--- src/rtl/armv4_mem_arbiter_pkg.sv ---
// Shared constants for the armv4 memory arbiter: core access-size codes and lane masks.
package armv4_mem_arbiter_pkg;

   // Core ram_size encodings; any other value is treated as a word access.
   localparam logic [1:0] MEM_B  = 2'b00;
   localparam logic [1:0] MEM_H  = 2'b01;
   localparam logic [1:0] MEM_W  = 2'b10;

   localparam logic [3:0] BE_ALL = 4'b1111;

endpackage

--- src/rtl/armv4_mem_lane.sv ---
// Byte-lane steering for B/H/W: store byte enables and replicated data, load extraction.
module armv4_mem_lane
   import armv4_mem_arbiter_pkg::*;
(
   input  logic [1:0]  size,
   input  logic [1:0]  addr_lo,
   input  logic [31:0] wdata,
   input  logic [31:0] mem_rdata,
   output logic [3:0]  be,
   output logic [31:0] mem_wdata,
   output logic [31:0] rdata
);

   always_comb begin
      be        = BE_ALL;
      mem_wdata = wdata;
      rdata     = mem_rdata;
      case (size)
         MEM_B: begin
            be        = 4'b0001 << addr_lo;
            mem_wdata = {4{wdata[7:0]}};
            rdata     = {24'h0, mem_rdata[{addr_lo, 3'b000} +: 8]};
         end
         MEM_H: begin
            be        = addr_lo[1] ? 4'b1100 : 4'b0011;
            mem_wdata = {2{wdata[15:0]}};
            rdata     = {16'h0, (addr_lo[1] ? mem_rdata[31:16] : mem_rdata[15:0])};
         end
         default: ;
      endcase
   end

endmodule

--- src/rtl/armv4_mem_arbiter.sv ---
// Merges the armv4core fetch and data buses onto one req/gnt/rvalid memory port,
// stalling the core through en while the captured accesses are serviced.
module armv4_mem_arbiter
   import armv4_mem_arbiter_pkg::*;
#(
   parameter int ADDR_W   = 32,
   parameter bit RAM_PRIO = 1'b1
) (
   input  logic              clk,
   input  logic              rst,
   output logic              o_core_en,
   input  logic              i_rom_en,
   input  logic [ADDR_W-1:0] i_rom_addr,
   output logic [31:0]       o_rom_data,
   input  logic              i_ram_en,
   input  logic              i_ram_wr,
   input  logic [1:0]        i_ram_size,
   input  logic [ADDR_W-1:0] i_ram_addr,
   input  logic [31:0]       i_ram_wdata,
   output logic [31:0]       o_ram_rdata,
   output logic              o_mem_req,
   output logic              o_mem_wr,
   output logic [3:0]        o_mem_be,
   output logic [ADDR_W-1:0] o_mem_addr,
   output logic [31:0]       o_mem_wdata,
   input  logic              i_mem_gnt,
   input  logic              i_mem_rvalid,
   input  logic [31:0]       i_mem_rdata
);

   typedef enum logic [2:0] {
      IDLE    = 3'd0,
      ISSUE_A = 3'd1,
      WAIT_A  = 3'd2,
      ISSUE_B = 3'd3,
      WAIT_B  = 3'd4,
      DONE    = 3'd5
   } state_t;

   typedef struct packed {
      logic              wr;
      logic [1:0]        size;
      logic [ADDR_W-1:0] addr;
      logic [3:0]        be;
      logic [31:0]       wdata;
   } ram_req_t;

   state_t            state;
   ram_req_t          ram_q;
   logic [ADDR_W-1:0] rom_addr_q;
   logic              cur_ram;
   logic              has_b;

   logic [1:0]        lane_size;
   logic [1:0]        lane_lo;
   logic [3:0]        lane_be;
   logic [31:0]       lane_wdata;
   logic [31:0]       lane_rdata;

   logic              cap_ram_first;
   logic              more;
   logic              b_ram;
   logic [ADDR_W-1:0] b_addr;
   logic [3:0]        b_be;
   logic [31:0]       b_wdata;
   logic              b_wr;
   logic              unused_rom_lo;

   // Lane logic sees the live core request while capturing, the latched one afterwards.
   assign lane_size = (state == IDLE) ? i_ram_size      : ram_q.size;
   assign lane_lo   = (state == IDLE) ? i_ram_addr[1:0] : ram_q.addr[1:0];

   armv4_mem_lane u_lane (
      .size      (lane_size),
      .addr_lo   (lane_lo),
      .wdata     (i_ram_wdata),
      .mem_rdata (i_mem_rdata),
      .be        (lane_be),
      .mem_wdata (lane_wdata),
      .rdata     (lane_rdata)
   );

   assign cap_ram_first = i_ram_en && (RAM_PRIO || !i_rom_en);
   assign more          = ((state == ISSUE_A) || (state == WAIT_A)) && has_b;
   assign b_ram         = ~cur_ram;
   assign b_addr        = b_ram ? {ram_q.addr[ADDR_W-1:2], 2'b00} : {rom_addr_q[ADDR_W-1:2], 2'b00};
   assign b_be          = b_ram ? ram_q.be    : BE_ALL;
   assign b_wdata       = b_ram ? ram_q.wdata : 32'h0;
   assign b_wr          = b_ram & ram_q.wr;
   assign unused_rom_lo = ^rom_addr_q[1:0];

   always_ff @(posedge clk or posedge rst) begin
      if (rst) begin
         state       <= IDLE;
         ram_q       <= '0;
         rom_addr_q  <= '0;
         cur_ram     <= 1'b0;
         has_b       <= 1'b0;
         o_core_en   <= 1'b1;
         o_mem_req   <= 1'b0;
         o_mem_wr    <= 1'b0;
         o_mem_be    <= 4'h0;
         o_mem_addr  <= '0;
         o_mem_wdata <= 32'h0;
         o_rom_data  <= 32'h0;
         o_ram_rdata <= 32'h0;
      end else begin
         case (state)
            IDLE: begin
               if (o_core_en && (i_rom_en || i_ram_en)) begin
                  ram_q       <= '{wr: i_ram_wr, size: i_ram_size, addr: i_ram_addr,
                                   be: lane_be, wdata: lane_wdata};
                  rom_addr_q  <= i_rom_addr;
                  cur_ram     <= cap_ram_first;
                  has_b       <= i_rom_en && i_ram_en;
                  o_core_en   <= 1'b0;
                  o_mem_req   <= 1'b1;
                  o_mem_wr    <= cap_ram_first & i_ram_wr;
                  o_mem_be    <= cap_ram_first ? lane_be : BE_ALL;
                  o_mem_wdata <= cap_ram_first ? lane_wdata : 32'h0;
                  o_mem_addr  <= cap_ram_first ? {i_ram_addr[ADDR_W-1:2], 2'b00}
                                               : {i_rom_addr[ADDR_W-1:2], 2'b00};
                  state       <= ISSUE_A;
               end
            end
            ISSUE_A, ISSUE_B: begin
               if (i_mem_gnt) begin
                  if (!o_mem_wr) begin
                     o_mem_req <= 1'b0;
                     state     <= (state == ISSUE_A) ? WAIT_A : WAIT_B;
                  end else if (more) begin
                     cur_ram     <= b_ram;
                     o_mem_addr  <= b_addr;
                     o_mem_be    <= b_be;
                     o_mem_wdata <= b_wdata;
                     o_mem_wr    <= b_wr;
                     state       <= ISSUE_B;
                  end else begin
                     o_mem_req <= 1'b0;
                     state     <= DONE;
                  end
               end
            end
            WAIT_A, WAIT_B: begin
               if (i_mem_rvalid) begin
                  if (cur_ram) o_ram_rdata <= lane_rdata;
                  else         o_rom_data  <= i_mem_rdata;
                  if (more) begin
                     cur_ram     <= b_ram;
                     o_mem_req   <= 1'b1;
                     o_mem_addr  <= b_addr;
                     o_mem_be    <= b_be;
                     o_mem_wdata <= b_wdata;
                     o_mem_wr    <= b_wr;
                     state       <= ISSUE_B;
                  end else begin
                     state <= DONE;
                  end
               end
            end
            DONE: begin
               o_core_en <= 1'b1;
               state     <= IDLE;
            end
            default: state <= IDLE;
         endcase
      end
   end

endmodule

--- config.mk ---
export PLATFORM = ihp-sg13g2
export DESIGN_NAME = armv4_mem_arbiter
export DESIGN_NICKNAME = d
export VERILOG_FILES = /design/src/rtl/armv4_mem_arbiter_pkg.sv /design/src/rtl/armv4_mem_lane.sv /design/src/rtl/armv4_mem_arbiter.sv
export SDC_FILE = /design/constraint.sdc
export NUM_CORES = 1
export LEC_CHECK = 0
export BUFFER_PORTS_ARGS = -buffer_cell sg13g2_buf_2
export CAP_MARGIN = 0
export CORE_MARGIN = 20
export CORE_UTILIZATION = 56
export CTS_BUF_LIST = sg13g2_buf_8
export CTS_CLUSTER_DIAMETER = 120
export DETAILED_ROUTE_END_ITERATION = 6
export GPL_ROUTABILITY_DRIVEN = 0
export HOLD_SLACK_MARGIN = 0.08
export PLACE_DENSITY = 0.93
export SETUP_SLACK_MARGIN = 0.05
export SYNTH_ARGS = -nofsm -noshare
export SYNTH_HDL_FRONTEND = slang
export SYNTH_SLANG_ARGS = --single-unit
--- constraint.sdc ---
create_clock -name clk -period 7.46 [get_ports clk]
set_input_delay 1.492 -clock clk [delete_from_list [all_inputs] [get_ports clk]]
set_output_delay 1.492 -clock clk [all_outputs]
set_load 0.03 [all_outputs]
# [Word-level counts from Yosys, hierarchy flattened]
# Index checks and enable logic that the tools add are counted.
[classes] n_eq_ne=12 shift=2 muxes=60 n_bitwise=3 n_reduce_logical=19
[ops] op="32-bit 2-to-1 mux" n=14
[ops] op="32-bit one-hot mux with 3 select lines" n=2
[ops] op="32-bit one-hot mux with 2 select lines" n=2
[ops] op="4-bit 2-to-1 mux" n=8
[ops] op="32-bit by 6-bit variable part select with 8-bit output" n=1
[ops] op="1-bit 2-to-1 mux" n=18
[ops] op="3-bit 2-to-1 mux" n=6
[ops] op="16-bit 2-to-1 mux" n=1
[ops] op="4-bit one-hot mux with 3 select lines" n=1
[ops] op="5-bit AND reduction" n=2
[ops] op="1-bit one-hot mux with 3 select lines" n=3
[ops] op="3-bit one-hot mux with 3 select lines" n=1
[ops] op="3-bit AND reduction" n=3
[ops] op="2-bit inequality test, second input constant" n=4
[ops] op="4-bit one-hot mux with 2 select lines" n=1
[ops] op="3-bit by 2-bit == test with 1-bit output, second input constant" n=2
[ops] op="3-bit == test, second input constant" n=2
[ops] op="6-bit AND reduction" n=1
[ops] op="2-bit 2-to-1 mux" n=2
[ops] op="2-bit AND reduction" n=2
[ops] op="2-bit OR reduction" n=2
[ops] op="1-bit by 2-bit << shifter with 4-bit output, first input constant" n=1
[ops] op="3-bit by 1-bit == test with 1-bit output, second input constant" n=1
[ops] op="1-bit logical AND" n=3
[ops] op="11 further kinds" n=13
[word_totals] register_bits=243 input_bits=137 output_inout_bits=135 wordCells=113

# [Longest topological paths before layout]
# Gate-level depths: netlist (run 1).
[depth] ltp_word=7 depth_mapped=10

# [Hierarchy]
# From an unflattened synthesis (run 1), not the netlist that was laid out.
[unflattened] hier_cells=1035 area_unflattened_um2=21286.4
[modules_own_cells] mod="armv4_mem_arbiter" instances=1 cells_each=873 area_each_um2=19639.5
[modules_own_cells] mod="armv4_mem_lane" instances=1 cells_each=162 area_each_um2=1646.9

# [Worst setup path before layout (run 1)]
# OpenSTA, ideal clock, no wires.
[synth_path] kind="input to register" startpoint="input port i_ram_size[0]" endpoint="register o_mem_wdata[24]" setup_time_ns=0.122 arrival_ns=2.365 required_ns=7.338 slack_ns=4.973 path_stages=7 n_path_buf=2 path_cell_list="buf_1 buf_2 mux2_1 mux2_1 mux2_1 a21o_1 mux2_1"
[synth_between] elab_chain_cells=6 elab_cells_between_ends=7 classes_between="1 x eq/ne; 5 x mux; 1 x reduce/logical"
[synth_rtl] item="start, declared" line_no="armv4_mem_arbiter.sv:17" rtl="input logic [1:0] i_ram_size,"
[synth_rtl] item="2-bit 2-to-1 mux *" line_no="armv4_mem_arbiter.sv:70" rtl="assign lane_size = (state == IDLE) ? i_ram_size : ram_q.size;"
[synth_rtl] item="2-bit by 1-bit == test with 1-bit output / 2-bit zero test (equally long branches)" line_no="armv4_mem_lane.sv:18" rtl="case (size)"
[synth_rtl] item="32-bit one-hot mux with 2 select lines *" line_no="armv4_mem_lane.sv:18"
[synth_rtl] item="32-bit 2-to-1 mux *" line_no="armv4_mem_arbiter.sv:120" rtl="o_mem_wdata <= cap_ram_first ? lane_wdata : 32'h0;"
[synth_rtl] item="32-bit 2-to-1 mux *" line_no="armv4_mem_arbiter.sv:110" rtl="if (o_core_en && (i_rom_en || i_ram_en)) begin"
[synth_rtl] item="32-bit one-hot mux with 3 select lines *" line_no="armv4_mem_arbiter.sv:108" rtl="case (state)"
[synth_rtl] item="end signal, assigned" line_no="armv4_mem_arbiter.sv:120"
[synth_rtl] item="end signal, assigned" line_no="armv4_mem_arbiter.sv:135" rtl="o_mem_wdata <= b_wdata;"
[synth_rtl] item="end signal, assigned" line_no="armv4_mem_arbiter.sv:153" rtl="o_mem_wdata <= b_wdata;"
[synth_rtl] item="end, declared" line_no="armv4_mem_arbiter.sv:25" rtl="output logic [31:0] o_mem_wdata,"
# Mark *: on every way between the ends. The rest lies on a longest branch, timed or not. The select of a mux whose other input is x is not followed.
# A chain may end at the register's enable or synchronous reset.

# [Final worst setup path (run 1)]
[layout_path] startpoint="input port i_ram_en" endpoint="register o_mem_addr[13]"
[layout_between] elab_chain_cells=4 elab_cells_between_ends=7 classes_between="1 x eq/ne; 3 x mux; 3 x reduce/logical"
[layout_rtl] item="start, declared" line_no="armv4_mem_arbiter.sv:15" rtl="input logic i_ram_en,"
[layout_rtl] item="1-bit logical OR" line_no="armv4_mem_arbiter.sv:110"
[layout_rtl] item="1-bit logical AND" line_no="armv4_mem_arbiter.sv:110"
[layout_rtl] item="2-bit by 1-bit inequality test with 1-bit output (no source line)"
[layout_rtl] item="5-bit AND reduction (no source line)"
[layout_rtl] item="end signal, assigned" line_no="armv4_mem_arbiter.sv:121" rtl="o_mem_addr <= cap_ram_first ? {i_ram_addr[ADDR_W-1:2], 2'b00}"
[layout_rtl] item="end signal, assigned" line_no="armv4_mem_arbiter.sv:133" rtl="o_mem_addr <= b_addr;"
[layout_rtl] item="end signal, assigned" line_no="armv4_mem_arbiter.sv:151" rtl="o_mem_addr <= b_addr;"
[layout_rtl] item="end, declared" line_no="armv4_mem_arbiter.sv:24" rtl="output logic [ADDR_W-1:0] o_mem_addr,"
# Parallel ways exist; a longest one is shown, timed or not. The select of a mux whose other input is x is not followed.

==> run metrics, run 1 <==
Clock transition at path regs=around 30 ps; actual slew at the worst max-slew pin=464 ps; CTS Buf Count=39; Critical Path AT=about 3600 ps; Yosys top cell area share=54.9%; Post-Route WL=approximately 47000 um; largest fanout on the critical path=8; initial antenna violation count=0; num tapcells=0; fin crit period=between 3000 and 4000 ps; total core area=roughly 37000 um^2; Fillers=roughly 1600; pwr/cell area=106 nW/um^2; Critical Path RT=about 7600 ps; multi-input combinational cell area=approximately 8300 um^2; worst slack, placed=3800 ps; Peak Freq=between 200 and 300 MHz; hold_buf cts=0; pin count of the biggest net entering global routing=9; crit start category=input port; Max clock buf depth=3; router iterations before antenna repair=6; Max Cap Viol=0; sequential area share after synthesis=a little over half; height of the die=235 um; Worst Hold Class=reg -> reg; status=complete, no violations; DRC viols=0; number of global-route vias before repair=around 9600; DIE AREA=about 55000 um^2; Worst slew margin=81.5%; Post-CTS Setup Inserts=0; Max VDD drop=0.00291 V; Logic pwr share=about 5.6%; Yosys warning count=1; top_reg_cell synth=dfrbpq_1; CTS tree=done; Tcrit/Tclk final=approximately 46%; fin. max-slew vios=0; Netlist cell types=30; cts repair resizes=0; GRT Util Overall=10.9%; CTS sink cnt=approximately 240; Crit. End Element=flip-flop; final setup TNS=0 ps; Worst Setup Slack, final=around 4000 ps; Register Area=approximately 12000 um^2; via count=9272; biggest area consumer among synthesized cells=dfrbpq_1; DR WL/cell=33.1 um; max-fanout violation count=0; syn avg cell area=around 20 um^2; num rows=50; Finished Cell Area=approximately 25000 um^2; number of setup violations in the final report=0; crit path kind=in -> reg; clock network power share=between 20% and 30%; Port Buffers=between 200 and 300; Layout Skew=about 6.7 ps; total grt overflow=0; Yosys reg bits=239; P_sw=between 300 and 400 uW; ANT nets after route=0; placed inst area=roughly 24000 um^2; Fin. Hold Viols=0; most frequent cells after synthesis=239 x dfrbpq_1, 232 x mux2_1, 90 x o21ai_1; Post-Syn Instances=around 1100; P&R area growth vs syn=16.3%; Die X=235 um; sw frac=15.2%; most frequent cell after synthesis=dfrbpq_1; share of layout cells above drive strength 1=21.9%; # nets final=1549; sequential power share=67.2%; n_diodes=0; Synth Cell Area=21300 um^2; Internal Power=2230 uW; Clk Latency, worst-skew pair=approximately 270 ps; RSZ-0062 raised after global routing=no; Root Buffer=buf_8; H-tree Lvls=3; Final HPWL DP=37500 um; first-pass GRT wire length=about 70000 um; DR vias/cell=around 6.6; num ports=around 270; Starting Density=57.9%; Detailed Route Iter0 Violations=approximately 570; P_leak=~0.93 uW; Synth area leaders=dfrbpq_1 55%, mux2_1 20%, o21ai_1 3.8%
through the flow:
step	utilization, %	instances	power, uW	hold WS [ps]
after floorplan	-	1058	1890	281
after global placement	64.8	1371	1920	283
after detailed placement	64.8	1371	1930	289
after CTS	67.4	1413	2640	299
after global routing	67.4	1413	2700	307
final	67.4	1413	2630	299
kinds of logic (layout without fill, tap and decap cells):
| group | count (synthesis) | in the layout | synth area share, % |
|---|---|---|---|
| buffers and inverters | 160 | 515 | 6.01 |
| muxes | 232 | 232 | 19.7 |
| and+or+nand+nor | 179 | 179 | 7.26 |
| DFF | 239 | 239 | 54.9 |
| AOI/OAI and AO/OA | 244 | 244 | 12.0 |
| other | 1 | 2 | 0.0340 |
| xor gates and xnor gates | 2 | 2 | 0.136 |
critical path, cell delays in order:
cell and delay (ps):
buf_2 100, nor2_1 80, o21ai_1 210, a22oi_1 270
nor2_2 260, buf_1 230, buf_1 210, buf_1 230
buf_1 260, mux2_1 210
layer usage:
| metal | vias to the layer above | part of all wire, % | GRT usage (%) | routed length (um) |
|---|---|---|---|---|
| Metal1 | 4623 | - | - | - |
| Metal2 | 4303 | 51 | 27.1 | 23700 |
| Metal3 | 342 | 44 | 17.2 | 20700 |
| Metal4 | 4 | 4.9 | 0.317 | 2280 |
| Metal5 | - | 0.026 | 0 | 12 |
registers in the layout, summed over array words and instances (netlist names), 3 cells and up:
register     cells
o_rom_data      32
state            3
o_mem_be         4
o_mem_addr      30
o_mem_wdata     32
o_ram_rdata     32
rom_addr_q      30
ram_q           71
layout make-up:
| class | count | area share [%] |
|---|---|---|
| Multi-Input combinational cell | 657 | 33.6 |
| Timing Repair Buffer | 403 | 13.7 |
| Tie cell | 2 | 0.0585 |
| Clock inverter | 1 | 0.0219 |
| Sequential cell | 239 | 47.2 |
| Inverter | 70 | 1.53 |
| Clock buffer | 41 | 3.90 |
final timing paths:
kind / end / slack, ps / start / cells after the start
max in group asynchronous: ram_q[13]$_DFFE_PP0P_ / 4590 / rst / 7
hold reg to reg: o_ram_rdata[6]$_DFFE_PP0P_ / 300 / o_ram_rdata[6]$_DFFE_PP0P_ / 2
min in group asynchronous: o_ram_rdata[18]$_DFFE_PP0P_ / 1570 / rst / 2
setup / recovery: o_mem_addr[13]$_DFFE_PP0P_ / 4040 / i_ram_en / 10
setup reg to reg: rom_addr_q[27]$_DFFE_PP0P_ / 5060 / state[2]$_DFFE_PP0P_ / 9
hold / removal: o_ram_rdata[6]$_DFFE_PP0P_ / 300 / o_ram_rdata[6]$_DFFE_PP0P_ / 2
power groups by stage:
stage / clock [uW] / sequential [uW] / combinational [uW]
3_3_place_gp: 0 / 1780 / 139
5_1_grt: 768 / 1770 / 161
3_5_place_dp: 0 / 1790 / 145
2_1_floorplan: 0 / 1800 / 88.1
6_report: 715 / 1770 / 148
4_1_cts: 722 / 1770 / 147
cells in the final DEF (no fill, tap or decap):
master,n
or4_1,1
a221oi_1,42
and3_1,4
buf_1,136
nor3_1,2
nor2b_1,36
a21o_1,8
nor4_1,2
or3_1,1
nand3_1,8
buf_2,267
nor2_1,33
tielo,2
nor2_2,1
nand2b_1,41
inv_1,71
xor2_1,1
nand3b_1,3
a21oi_1,59
nand2_1,34
and2_1,10
xnor2_1,1
o21ai_1,90
a22oi_1,45
dfrbpq_1,239
mux2_1,232
buf_8,41
nor3_2,1
or2_1,2
(Power assumes the default switching activity.)
==> inputs of run 2 (changes only) <==
- clock period: 7.46 -> 3.5 ns (I/O delays scaled with it)
==> run metrics, run 2 (same netlist as run 1, synthesis figures left out) <==
status=complete, no violations; total core area=36800 um^2 (unchanged); commonest cells after routing, fill and taps aside=268 x buf_2, 239 x dfrbpq_1, 232 x mux2_1; Die X=235 um (unchanged); Critical Path AT=2410 ps (-1160 ps); CTS Buf Count=39 (unchanged); hold_ws=297 ps (-2.25 ps); Cells after DPL=1373 (+0.15%); crit path kind=in -> reg; CTS sink cnt=239 (unchanged); Port Buffers=267 (unchanged); Tcrit/Tclk final=64.4%; R2R depth=9 (unchanged); CTS tree=done; number of setup violations in the final report=0 (unchanged); router iterations before antenna repair=5 (-1); DR vias/cell=6.64 (+1.2%); Starting Density=57.9% (unchanged); initial antenna violation count=0 (unchanged); num tapcells=0 (unchanged); Pwr Total=5620 uW (+110%); Worst slew margin=79.6% (-1.9 points); Post-CTS Setup Inserts=0 (unchanged); ANT nets after route=0 (unchanged); final setup TNS=0 ps (unchanged); GRT Util Overall=11.1% (+0.23 points); Layout Skew=4.10 ps (-2.64 ps); pin count of the biggest net entering global routing=9 (unchanged); crit path from=i_ram_en; Peak Freq=roughly 440 MHz; height of the die=235 um (unchanged); Fin. Hold Viols=0 (unchanged); DIE AREA=55300 um^2 (unchanged); DR WL/cell=33.4 um (+0.97%); num rows=50 (unchanged); fin crit period=about 2300 ps; Metal4 usage in global routing=0.175% (-0.14 points); Worst Hold Class=reg -> reg; pwr/cell area=226 nW/um^2 (+110%); number of global-route vias before repair=9676 (+0.99%); gr busiest metal=Metal2; grt Metal2 use=28.4% (+1.3 points); Root Buffer=buf_8; RSZ-0062 raised after global routing=no; commonest non-fill, non-tap cell in the layout=buf_2; share of layout cells above drive strength 1=22.0% (+0.11 points); Detailed Route Iter0 Violations=770 (+34%); total grt overflow=0 (unchanged); Max Cap Viol=0 (unchanged); Clock transition at path regs=30 ps (about the same); timing endpoint of the critical path=o_mem_wdata[25]$_DFFE_PP0P_; # nets final=1551 (+0.13%); P&R area growth vs syn=16.4% (about the same); Finished Core Util=67.5% (about the same); Top reg by flops=ram_q; Max VDD drop=0.00514 V (+77%); first-pass GRT wire length=71100 um (+1.5%); max-fanout violation count=0 (unchanged); Max clock buf depth=3 (unchanged); via count=9393 (+1.3%); hold_buf cts=0 (unchanged); n_diodes=0 (unchanged); largest fanout on the critical path=8 (unchanged); max FFs per register=71 (unchanged); Final HPWL DP=37700 um (+0.45%); Clk Latency, worst-skew pair=270 ps (about the same); actual slew at the worst max-slew pin=512 ps (+47.9 ps); R2R Setup Slk=1350 ps (-3710 ps); Post-Route WL=47200 um (+1.1%); Crit Reg-Reg Endpoint=o_mem_wdata[22]$_DFFE_PP0P_; FF-to-FF Start=state[2]$_DFFE_PP0P_; H-tree Lvls=3 (unchanged); final cell count without fillers=1415 (+0.14%); cts repair resizes=0 (unchanged); grt Metal3 use=17.2% (-0.081 points); Critical Path RT=3650 ps (-3960 ps); num ports=272 (unchanged); DRC viols=0 (unchanged); P_leak=0.934 uW (about the same); fin. max-slew vios=0 (unchanged); Crit. End Element=flip-flop; crit start category=input port
## run 2: where the power goes
group / switching [uW] / internal, uW
logic: 165 / 151
registers: 29.6 / 3740
clock network: 666 / 864
## run 2: layout make-up
type	count	area [um^2]
multi-input combinational	657	8340
fill	1609	12000
timing repair buffer	405	3430
clock buffer	41	967
clock inverter	1	5.44
tie	2	14.5
inverter	70	383
sequential	239	11700
## run 2: worst min-delay path by stage
stage / start / to / slack [ps] / depth (start not counted)
6_report: o_mem_wdata[7]$_DFFE_PP0P_ / o_mem_wdata[7]$_DFFE_PP0P_ / 300 / 2
5_1_grt: o_mem_wdata[7]$_DFFE_PP0P_ / o_mem_wdata[7]$_DFFE_PP0P_ / 320 / 2
4_1_cts: o_mem_wdata[7]$_DFFE_PP0P_ / o_mem_wdata[7]$_DFFE_PP0P_ / 300 / 2
3_5_place_dp: o_mem_wdata[3]$_DFFE_PP0P_ / o_mem_wdata[3]$_DFFE_PP0P_ / 290 / 2
3_3_place_gp: o_mem_wdata[5]$_DFFE_PP0P_ / o_mem_wdata[5]$_DFFE_PP0P_ / 280 / 2
2_1_floorplan: ram_q[33]$_DFFE_PP0P_ / ram_q[33]$_DFFE_PP0P_ / 280 / 2
## run 2: layer usage
layer	wire length (um)	part of all wire (%)
Metal5	2	0.0042
Metal4	1950	4.1
Metal2	24600	52
Metal3	20700	44
## run 2: stage by stage
step | setup WS, ps | instance area [um^2]
2_1_floorplan | 545 | 21300
3_3_place_gp | 1010 | 23900
3_5_place_dp | 965 | 23900
4_1_cts | 1270 | 24800
5_1_grt | 1090 | 24800
6_report | 1250 | 24800
## run 2: critical path, cell delays in order
cell     delay (ps)
buf_2           110
nor2_1           90
o21ai_1         200
a22oi_1         220
nor2_2          300
buf_1           300
buf_1           280
mux2_1          220
==> inputs of run 3 (changes only) <==
- CORE_UTILIZATION: 56 -> 51
- PLACE_DENSITY: 0.93 -> 0.9
- clock period: 3.5 -> 2.05 ns (I/O delays scaled with it)
==> run metrics, run 3 (same netlist as run 1, synthesis figures left out) <==
Clk Latency, worst-skew pair=280 ps (about the same); number of global-route vias before repair=9736 (+0.62%); Die X=245 um (+4.0%); hold path startpoint=ram_q[17]$_DFFE_PP0P_; P&R area growth vs syn=17.8%; Final HPWL DP=38400 um (+1.8%); CTS Buf Count=39 (unchanged); Critical Path AT=1980 ps (-430 ps); crit start category=flip-flop; cts repair resizes=0 (unchanged); pin count of the biggest net entering global routing=9 (unchanged); RSZ-0062 raised after global routing=no; clock network power share=27.4% (+0.2 points); H-tree Lvls=3 (unchanged); # nets final=1575 (+1.5%); Crit. End Element=flip-flop; DRC viols=0 (unchanged); pwr/cell area=383 nW/um^2 (+69%); share of layout cells above drive strength 1=22.9% (+0.88 points); Worst Hold Class=reg -> reg; commonest non-fill, non-tap cell in the layout=buf_2; fin crit period=1840 ps; n_diodes=0 (unchanged); Tcrit/Tclk final=between 80% and 90%; Internal Power=8130 uW (+71%); P_sw=1490 uW (+73%); largest fanout on the critical path=8 (unchanged); FF-to-FF Start=state[1]$_DFFE_PP0P_; commonest cells after routing, fill and taps aside=280 x buf_2, 239 x dfrbpq_1, 232 x mux2_1; Max Cap Viol=0 (unchanged); crit path from=state[1]$_DFFE_PP0P_; Cells after DPL=1397 (+1.7%); length of routed wiring on Metal2=23900 um (-2.8%); Fin. Hold Viols=0 (unchanged); final cell count without fillers=1439 (+1.7%); fin. max-slew vios=0 (unchanged); Starting Density=52.2% (-5.7 points); via count=9410 (+0.18%); Layout Skew=11.1 ps (+6.97 ps); final setup TNS=0 ps (unchanged); CTS sink cnt=239 (unchanged); DR vias/cell=6.54 (-1.5%); WL Metal4=1860 um (-4.3%); num tapcells=0 (unchanged); Root Buffer=buf_8; status=complete, no violations; num rows=53 (+6.0%); Peak Freq=between 500 and 600 MHz; P_leak=1.17 uW (+25%); router iterations before antenna repair=5 (unchanged); max FFs per register=71 (unchanged); Top reg by flops=ram_q; total core area=40900 um^2 (+11%); actual slew at the worst max-slew pin=502 ps (-10.5 ps); Post-CTS Setup Inserts=0 (unchanged); Worst slew margin=80.0% (+0.42 points); GRT Util Overall=10.4% (-0.73 points); sequential power share=66.9% (-0.2 points); crit path kind=reg -> reg; Critical Path RT=2190 ps (-1460 ps); WL Metal3=22300 um (+8.0%); sw frac=15.5% (+0.20 points); CTS tree=done; Post-Route WL=48100 um (+1.9%); number of setup violations in the final report=0 (unchanged); Clock transition at path regs=30 ps (about the same); height of the die=245 um (+4.0%); total grt overflow=0 (unchanged); first-pass GRT wire length=71500 um (+0.63%); Port Buffers=267 (unchanged); initial antenna violation count=0 (unchanged); Max VDD drop=0.00468 V (-8.9%); Logic pwr share=5.7% (about the same); ANT nets after route=0 (unchanged); DR WL/cell=33.5 um (+0.19%); Detailed Route Iter0 Violations=693 (-10%); num ports=272 (unchanged); hold_buf cts=0 (unchanged); Top Layer Used=Metal5; DIE AREA=59800 um^2 (+8.1%); Max clock buf depth=3 (unchanged); Fillers=1940 (+21%); max-fanout violation count=0 (unchanged)
==> run 3: metrics by stage <==
step           hold slack (ps)  cell area, um^2  setup slack, ps  power, uW  utilization [%]
6_report                   308            25100              213       9620             61.5
5_1_grt                    284            25100             58.2       9850             61.5
4_1_cts                    298            25100              229       9630             61.5
3_5_place_dp               295            24200             72.4       7030             59.1
3_3_place_gp               288            24200              124       7010             59.1
2_1_floorplan              281            21400              380       6810                -
==> run 3: power groups by stage <==
stage / combinational (uW) / sequential, uW / clock (uW)
global route: 595 / 6440 / 2810
CTS: 541 / 6440 / 2650
global placement: 516 / 6490 / 0
finish: 545 / 6440 / 2640
floorplan: 320 / 6490 / 0
detailed placement: 535 / 6500 / 0
==> run 3: final timing paths <==
kind                            depth (start not counted)  slack, ps                     endpoint
worst max-delay path                                    7        210  o_ram_rdata[14]$_DFFE_PP0P_
worst min-delay path                                    2        310        ram_q[17]$_DFFE_PP0P_
worst max register to register                          7        210  o_ram_rdata[14]$_DFFE_PP0P_
worst min register to register                          2        310        ram_q[17]$_DFFE_PP0P_
max in group asynchronous                               5        990        ram_q[12]$_DFFE_PP0P_
min in group asynchronous                               2        390        ram_q[32]$_DFFE_PP0P_
==> run 3: area by class of cell <==
| class | count | area [um^2] | area share [%] |
|---|---|---|---|
| Tie cell | 2 | 14.5 | 0.0577 |
| Clock buffer | 41 | 967 | 3.85 |
| Inverter | 70 | 386 | 1.54 |
| Multi-Input combinational cell | 657 | 8340 | 33.2 |
| Timing Repair Buffer | 429 | 3720 | 14.8 |
| Sequential cell | 239 | 11700 | 46.6 |
| Clock inverter | 1 | 5.44 | 0.0216 |
==> run 3: critical path, stage by stage (launching register included) <==
cell	delay, ps
dfrbpq_1	220
buf_1	170
buf_1	190
xor2_1	160
nand3_1	260
a21oi_1	460
a22oi_1	170
o21ai_1	60
==> run 3: layer usage <==
layer / vias to the layer above / track usage, %
Metal5: - / 0
Metal4: 5 / 0.199
Metal3: 299 / 17.4
Metal2: 4419 / 24.8
Metal1: 4687 / -
